--- src/rtl/scram_sched.sv ---
// ---------------------------------------------------------------------------
// scram_sched
//   Shares one N-bit scrambler among NREQ requesters and forwards each
//   scrambled byte to the UART transmitter. Requesters are served
//   round-robin. The winner's seed and plaintext are loaded into the
//   scrambler. The block then waits for the scrambler result, hands the
//   result to the UART and acknowledges the requester.
//
// Ports
//   clk, rst       : clock (rising edge), asynchronous active-high reset
//   req_valid      : per-requester request, held until its req_ack
//   req_data/seed  : packed plaintext/seed, requester i at [i*N +: N]
//   req_ack        : one-cycle completion pulse to the granted requester
//   req_err        : qualifies req_ack; 1 = scrambler timed out, nothing sent
//   busy           : high whenever an operation is in progress
//   scr_en         : one-cycle scrambler start pulse
//   scr_seed/data  : scrambler operands, held from grant until back in IDLE
//   scr_done       : scrambler completion pulse, scr_data_out valid with it
//   tx_busy        : UART transmitter busy
//   tx_start       : one-cycle UART start pulse
//   tx_data        : registered byte to transmit
//   tx_done        : UART end-of-frame pulse
// ---------------------------------------------------------------------------
module scram_sched #(
  parameter int N       = 8,
  parameter int NREQ    = 2,
  parameter int TIMEOUT = 16
) (
  input  logic              clk,
  input  logic              rst,
  input  logic [NREQ-1:0]   req_valid,
  input  logic [NREQ*N-1:0] req_data,
  input  logic [NREQ*N-1:0] req_seed,
  output logic [NREQ-1:0]   req_ack,
  output logic              req_err,
  output logic              busy,
  output logic              scr_en,
  output logic [N-1:0]      scr_seed,
  output logic [N-1:0]      scr_data,
  input  logic              scr_done,
  input  logic [N-1:0]      scr_data_out,
  input  logic              tx_busy,
  output logic              tx_start,
  output logic [N-1:0]      tx_data,
  input  logic              tx_done
);

  localparam int PW = $clog2(NREQ);
  localparam int SW = PW + 1;

  typedef enum logic [2:0] {
    IDLE,
    LOAD,
    WAIT_SCR,
    TX_START,
    WAIT_TX,
    DONE
  } state_t;

  state_t        state_q, state_d;
  logic [PW-1:0] rr_ptr_q, rr_ptr_d;
  logic [PW-1:0] grant_q, grant_d;
  logic [7:0]    timer_q, timer_d;
  logic          err_q, err_d;
  logic [N-1:0]  scr_seed_q, scr_seed_d;
  logic [N-1:0]  scr_data_q, scr_data_d;
  logic [N-1:0]  tx_data_q, tx_data_d;

  logic          found;
  logic [SW-1:0] cand_sum;
  logic [PW-1:0] cand;

  logic [N-1:0]  data_arr [NREQ];
  logic [N-1:0]  seed_arr [NREQ];

  for (genvar gi = 0; gi < NREQ; gi++) begin : g_unpack
    assign data_arr[gi] = req_data[gi*N +: N];
    assign seed_arr[gi] = req_seed[gi*N +: N];
  end

  // Next-state logic. In IDLE the candidates are scanned starting at
  // rr_ptr and wrapping. The first valid one wins, so the requester
  // served last is considered last next time.
  always_comb begin
    state_d    = state_q;
    rr_ptr_d   = rr_ptr_q;
    grant_d    = grant_q;
    timer_d    = timer_q;
    err_d      = err_q;
    scr_seed_d = scr_seed_q;
    scr_data_d = scr_data_q;
    tx_data_d  = tx_data_q;
    found      = 1'b0;
    cand_sum   = '0;
    cand       = '0;

    case (state_q)
      IDLE: begin
        for (int k = 0; k < NREQ; k++) begin
          cand_sum = SW'(rr_ptr_q) + SW'(k);
          if (cand_sum >= SW'(NREQ)) begin
            cand_sum = cand_sum - SW'(NREQ);
          end
          cand = cand_sum[PW-1:0];
          if (!found && req_valid[cand]) begin
            found      = 1'b1;
            grant_d    = cand;
            scr_data_d = data_arr[cand];
            scr_seed_d = seed_arr[cand];
          end
        end
        if (found) begin
          state_d = LOAD;
        end
      end

      LOAD: begin
        timer_d = '0;
        state_d = WAIT_SCR;
      end

      // scr_done is tested first so that it wins over a simultaneous timeout.
      WAIT_SCR: begin
        timer_d = timer_q + 8'd1;
        if (scr_done) begin
          tx_data_d = scr_data_out;
          state_d   = TX_START;
        end else if (timer_q == 8'(TIMEOUT - 1)) begin
          err_d   = 1'b1;
          state_d = DONE;
        end
      end

      TX_START: begin
        if (!tx_busy) begin
          state_d = WAIT_TX;
        end
      end

      WAIT_TX: begin
        if (tx_done) begin
          state_d = DONE;
        end
      end

      DONE: begin
        rr_ptr_d = (grant_q == PW'(NREQ - 1)) ? '0 : grant_q + PW'(1);
        err_d    = 1'b0;
        state_d  = IDLE;
      end

      default: state_d = IDLE;
    endcase
  end

  always_ff @(posedge clk or posedge rst) begin
    if (rst) begin
      state_q    <= IDLE;
      rr_ptr_q   <= '0;
      grant_q    <= '0;
      timer_q    <= '0;
      err_q      <= 1'b0;
      scr_seed_q <= '0;
      scr_data_q <= '0;
      tx_data_q  <= '0;
    end else begin
      state_q    <= state_d;
      rr_ptr_q   <= rr_ptr_d;
      grant_q    <= grant_d;
      timer_q    <= timer_d;
      err_q      <= err_d;
      scr_seed_q <= scr_seed_d;
      scr_data_q <= scr_data_d;
      tx_data_q  <= tx_data_d;
    end
  end

  // Control outputs are decoded from the state register only. The one
  // exception is tx_start. It is gated by the live tx_busy so the pulse
  // lands in the first TX_START cycle where the UART is free. This keeps
  // the scr_en to tx_start latency at 10 cycles.
  assign busy     = (state_q != IDLE);
  assign scr_en   = (state_q == LOAD);
  assign tx_start = (state_q == TX_START) && !tx_busy;
  assign req_err  = (state_q == DONE) && err_q;
  assign scr_seed = scr_seed_q;
  assign scr_data = scr_data_q;
  assign tx_data  = tx_data_q;

  always_comb begin
    req_ack = '0;
    if (state_q == DONE) begin
      req_ack[grant_q] = 1'b1;
    end
  end

endmodule

--- config.mk ---
export PLATFORM = ihp-sg13g2
export DESIGN_NAME = scram_sched
export DESIGN_NICKNAME = d
export VERILOG_FILES = /design/src/rtl/scram_sched.sv
export SDC_FILE = /design/constraint.sdc
export NUM_CORES = 1
export LEC_CHECK = 0
export BUFFER_PORTS_ARGS = -buffer_cell sg13g2_buf_4
export CORE_MARGIN = 18
export CORE_UTILIZATION = 45
export DETAILED_ROUTE_END_ITERATION = 6
export PLACE_DENSITY = 0.74
export REMOVE_ABC_BUFFERS = 1
export SLEW_MARGIN = 10
export SYNTH_ARGS = -nofsm -noshare
export SYNTH_HDL_FRONTEND = slang
export SYNTH_SLANG_ARGS = --single-unit
export TNS_END_PERCENT = 30
--- constraint.sdc ---
create_clock -name clk -period 1.1 [get_ports clk]
set_input_delay 0.11 -clock clk [delete_from_list [all_inputs] [get_ports clk]]
set_output_delay 0.11 -clock clk [all_outputs]
set_load 0.02 [all_outputs]
==> results of run 1 <==
[kinds of logic after synthesis]
family	count (synthesis)	share of synthesized area [%]
XOR/XNOR	1	0.414
flip-flops	38	53.1
AND/OR/NAND/NOR	73	18.4
buffers and inverters	32	8.53
AO/OA/AOI/OAI	49	14.4
multiplexers	10	5.17
[path summary, 6_finish.rpt]
kind	to	slack, ns	startpoint	cells past startpoint
worst max register to register	tx_data[6]	0.08	state_q[2]	4
worst min-delay path	scr_data[0]	0.06	req_data[8]	3
min in group asynchronous	scr_data[5]	0.35	rst	3
max in group asynchronous	tx_data[2]	0.65	rst	3
worst min register to register	err_q	0.29	err_q	2
worst max-delay path	req_err	0.08	state_q[2]	4
[synth_stat cells (3+ instances only)]
cell      instances  area share [%]
mux2_1           10             5.2
a22oi_1          17             5.3
o21ai_1           9             2.3
a21o_1            4             1.4
and2_1            8             2.1
nor3_1            6             1.6
nand2_1          27             5.6
inv_1            22             3.4
nand3_1           7             1.8
nor2b_1           3            0.78
nor2_1            4            0.83
buf_8             5             3.4
a21oi_2           3             1.2
a21oi_1          16             4.1
buf_4             3             1.2
nand2b_1          4             1.0
dfrbpq_1         38              53
or2_1             3            0.78
[cell type report]
class / count / area, um^2
inverter: 22 / 120
multi-input combinational: 133 / 1370
sequential: 38 / 1860
fill: 406 / 2860
clock inverter: 2 / 10.9
timing repair buffer: 97 / 1280
clock buffer: 9 / 131
[critical path, cell delays in order, from the launching register on]
cell and delay, ns:
dfrbpq_2 0.23, nor2b_2 0.14, and2_2 0.12, and2_1 0.10
buf_4 0.10
[flip-flops by register name, summed over array words and instances, names as in the netlist]
register  flops
rr_ptr_q      1
scr_seed      8
tx_data       8
timer_q       8
err_q         1
scr_data      8
state_q       3
grant_q       1
[power by group through the flow]
stage | Sequential [mW] | Combinational, mW | Clock, mW
after detailed placement | 2.85 | 2.09 | 0
after global placement | 2.85 | 2.05 | 0
final | 2.84 | 2.12 | 0.593
after CTS | 2.84 | 2.12 | 0.610
after global routing | 2.89 | 2.31 | 0.660
after floorplan | 3.07 | 0.861 | 0
[layer usage]
layer   vias up  track usage (%)
Metal3       19             9.19
Metal1      918                -
Metal4        0            0.153
Metal5        -                0
Metal2      707             18.9
[through the flow]
stage / power [mW] / setup TNS (ns) / util, % / std cells
floorplan: 3.93 / -5.82 / - / 193
global placement: 4.89 / 0 / 60.1 / 289
detailed placement: 4.94 / 0 / 60.1 / 289
CTS: 5.57 / 0 / 62.2 / 300
global route: 5.86 / -0.0200 / 62.6 / 301
finish: 5.56 / 0 / 62.6 / 301
[what timing repair did]
item / 4_1_cts / 5_1_grt
resized for setup: 6 / 5
hold buffers: 0 / 0
endpoints found under the setup margin: 5 / 5
pin swaps: 0 / 1
hold endpoints to repair: 0 / 0
setup buffers: 0 / 1
==> results.json, run 1 <==
{
  "hold_viol": 0,
  "hpwl_mm": 6.14,
  "syn_to_final_growth_pct": 36.1,
  "cts_made_buffers": 9,
  "core-area_mm2": 0.00764,
  "dp_slack_ns": 0.0716,
  "p_sw_share_pct": 28.7,
  "postSynthAreaPerCell_um2": 17.3,
  "intPower_mw": 3.97,
  "fin_skew_ns": 0.00279,
  "crit_path_max_fanout": 7,
  "drc_errors": 0,
  "totalWireLength_mm": 7.36,
  "wl_metal4_um": 150,
  "grt_max_degree": 9,
  "fin_area_mm2": 0.00478,
  "irDropWorstVdd_mv": 11.6,
  "die_h_um": 124,
  "start_util_pct": 45.9,
  "cp-end-kind": "output port",
  "path_clk_slew_ns": 0.04,
  "rsz0062_at_grt": "true",
  "period_needed_ns": 1.02,
  "via_count": 1644,
  "num-nets-final": 348,
  "cts_buffer_depth": 2,
  "synth-seq-area-share_pct": 53.1,
  "placed_cell_area_mm2": 0.00459,
  "fin_crit_sh_pct": 92.9,
  "setup_slack_ns": 0.0781,
  "status": "finished clean",
  "maxCapViolCount": 0,
  "ant_nets": 0,
  "wl_per_cell_um": 24.4,
  "slew_violations": 0,
  "worstMarginPinSlew_ns": 0.223,
  "power_leakage_nw": 212,
  "diodes": 0,
  "final_common_cell": "buf_4",
  "synthFlopType": "dfrbpq_1",
  "syn_inst": 203,
  "tap_cells": 0,
  "hold-worst-slack_ns": 0.0572,
  "netlist-cell-type-count": 28,
  "ys_warn_count": 1,
  "portBuffers": 76,
  "drv_fanout": 0,
  "pwr-share-seq_pct": 51.2,
  "drt-metal2-wl_mm": 4.51,
  "drtIter0Drc": 93,
  "hold_path.class": "in -> reg",
  "cp.required_ns": 0.99,
  "cts_root_buf": "buf_4",
  "antenna_found_initial": 0,
  "die-area_mm2": 0.0155,
  "rows": 23,
  "top_layer_used": "Metal4",
  "dr.pass1.iters": 4,
  "dr_wl_metal3_mm": 2.70,
  "boundaryPins": 77,
  "synth_seq_cells": 38,
  "critPathKind": "reg -> out",
  "cts_htree_levels": 3,
  "start_kind": "flop",
  "grt_pass1_vias": 1805,
  "switching_power_mw": 1.59,
  "setup_viol": 0,
  "final_cell_mix": "88 x buf_4, 37 x dfrbpq_1, 27 x nand2_1, 24 x inv_1, 17 x a22oi_1",
  "slew_headroom_pct": 91.1,
  "via_per_inst": 5.46,
  "max_freq_mhz": 979,
  "grt_overflow": 0,
  "gp_congestion": 0.513,
  "cts_tree": "done",
  "grt_pass1_wl_mm": 11.5,
  "clkPwrFrac_pct": 10.7,
  "layout-drive-gt1-share_pct": 34.2,
  "clkSinkCount": 38,
  "syn_area_mm2": 0.00351,
  "critPathArrivalTime_ns": 0.91,
  "die_w_um": 124,
  "p_comb_share_pct": 38.2,
  "power-per-cell-area_mw_per_mm2": 1160,
  "clock_latency_ns": 0.22,
  "grtUsageTotal_pct": 6.74
}
(Power assumes the default switching activity.)
==> run 2: changes to the inputs <==
BUFFER_PORTS_ARGS = -buffer_cell sg13g2_buf_1   (was -buffer_cell sg13g2_buf_4)
==> run 2 against run 1 <==
Hold slack worse by 0.0088 ns. Wire length is 0.26% lower. Sequential cell count stayed put. Sequential power hardly changed. Cell area is 10% lower. Total power is 5.6% lower. Via count is 2.8% higher. Critical path depth stayed put. Global-route usage is 0.072 points lower.
==> results.json, run 2 (synthesis gave the netlist of run 1 again) <==
{
  "final_common_cell": "buf_1",
  "cts_buffer_depth": 2,
  "portBuffers": 76,
  "slew_headroom_pct": 90.4,
  "ff_latch_area_mm2": 0.00187,
  "layout-drive-gt1-share_pct": 10.1,
  "syn_to_final_growth_pct": 22.0,
  "drc_errors": 0,
  "dr_wl_metal3_mm": 2.93,
  "power-per-cell-area_mw_per_mm2": 1230,
  "hold_viol": 0,
  "fin_skew_ns": 0.00325,
  "cp-end-kind": "flop",
  "grtUsageTotal_pct": 6.67,
  "final_cell_mix": "93 x buf_1, 35 x dfrbpq_1, 27 x nand2_1, 24 x inv_1, 17 x a22oi_1",
  "multi_input_area_mm2": 0.00136,
  "critical-path-top-delay-family": "simple AND/OR/NAND/NOR gates",
  "die-area_mm2": 0.0155,
  "cts_root_buf": "buf_4",
  "cp.required_ns": 1.20,
  "boundaryPins": 77,
  "cp_slowest_cell": "and2_1",
  "irDropWorstVdd_mv": 8.77,
  "path_buf_inv": 0,
  "start_util_pct": 45.9,
  "drv_fanout": 0,
  "holdBufCountCts": 0,
  "critPathArrivalTime_ns": 1.11,
  "worstMarginPinSlew_ns": 0.241,
  "wl_metal4_um": 151,
  "max_stage_delay_ns": 0.25,
  "core-area_mm2": 0.00764,
  "fin_crit_sh_pct": 91.9,
  "wl_per_cell_um": 24.0,
  "num-fill-cells": 438,
  "hpwl_mm": 5.82,
  "r2r-start": "state_q[0]",
  "die_h_um": 124,
  "diodes": 0,
  "gp_congestion": 0.516,
  "ant_nets": 0,
  "power_leakage_nw": 229,
  "cts_htree_levels": 3,
  "start_kind": "flop",
  "cts_made_buffers": 9,
  "min-delay-start": "req_data[15]",
  "dr.pass1.iters": 4,
  "clock_latency_ns": 0.22,
  "via_count": 1690,
  "status": "finished clean",
  "via_per_inst": 5.52,
  "rrSetupSlack_ns": 0.09,
  "num-nets-final": 353,
  "hold_path.class": "in -> reg",
  "clkSinkCount": 38,
  "grt_overflow": 0,
  "totalWireLength_mm": 7.34,
  "drtIter0Drc": 117,
  "antenna_found_initial": 0,
  "drt-metal2-wl_mm": 4.26,
  "setup_viol": 0,
  "rows": 23,
  "crit_path_max_fanout": 8,
  "period_needed_ns": 1.01,
  "tap_cells": 0,
  "max_freq_mhz": 989,
  "worstSetupStartpoint": "state_q[0]",
  "grt_pass1_vias": 1748,
  "critPathKind": "reg -> reg",
  "maxCapViolCount": 0,
  "slew_violations": 0,
  "setup_tns_ns": 0,
  "final_cell_count_no_fill": 306,
  "path_clk_slew_ns": 0.04,
  "grt_max_degree": 9,
  "cp_cell_sequence": "or2_1 -> nor2_2 -> and2_1 -> mux2_1",
  "die_w_um": 124,
  "cts_tree": "done",
  "grt_pass1_wl_mm": 11.2,
  "dpl.cell_count": 290
}
[run 2: metal layers]
layer / global-route usage [%] / up-vias / part of all wire [%]
Metal4: 0 / 0 / 2.1
Metal1: - / 932 / -
Metal5: 0 / - / 0
Metal3: 9.40 / 33 / 40
Metal2: 18.5 / 725 / 58
[run 2: through the flow]
stage                     setup WS (ns)  util, %  hold slack, ns  total power [mW]  cell area (um^2)
after detailed placement         0.0546     53.2           0.275              4.58              4060
final                            0.0886     56.1          0.0484              5.25              4280
after floorplan                  -0.355        -           0.209              3.93              3330
after global routing           -0.00245     56.1          0.0284              5.56              4280
after CTS                        0.0220     55.3          0.0390              5.23              4220
after global placement            0.120     53.2           0.273              4.53              4060
[run 2: report_power, final]
part	switching, mW	total (mW)	internal, mW
clock network	0.313	0.619	0.305
logic	1.08	1.81	0.726
registers	0.196	2.82	2.63
total	1.59	5.25	3.66
[run 2: worst min-delay path: cells and delay by family]
| family | cells | cell delay (ns) |
|---|---|---|
| simple gates | 1 | 0.03 |
| compound gates | 1 | 0.05 |
| buf+inv | 1 | 0.05 |
[run 2: worst paths after layout]
| path | cells past startpoint | endpoint |
|---|---|---|
| min in group asynchronous | 2 | tx_data[6] |
| max | 4 | tx_data[4] |
| max reg2reg | 4 | tx_data[4] |
| min | 3 | scr_data[7] |
| min reg2reg | 2 | err_q |
| max in group asynchronous | 3 | tx_data[4] |
[run 2: cell type report]
| type | instances | area share (%) |
|---|---|---|
| Sequential cell | 38 | 43.6 |
| Clock buffer | 9 | 3.05 |
| Clock inverter | 2 | 0.254 |
| Multi-Input combinational cell | 133 | 31.8 |
| Inverter | 22 | 2.80 |
| Timing Repair Buffer | 102 | 18.5 |
[run 2: timing repair]
action / 4_1_cts / 5_1_grt
gates resized for setup: 3 / 9
endpoints found under the setup margin: 3 / 13
setup buffers: 2 / 3
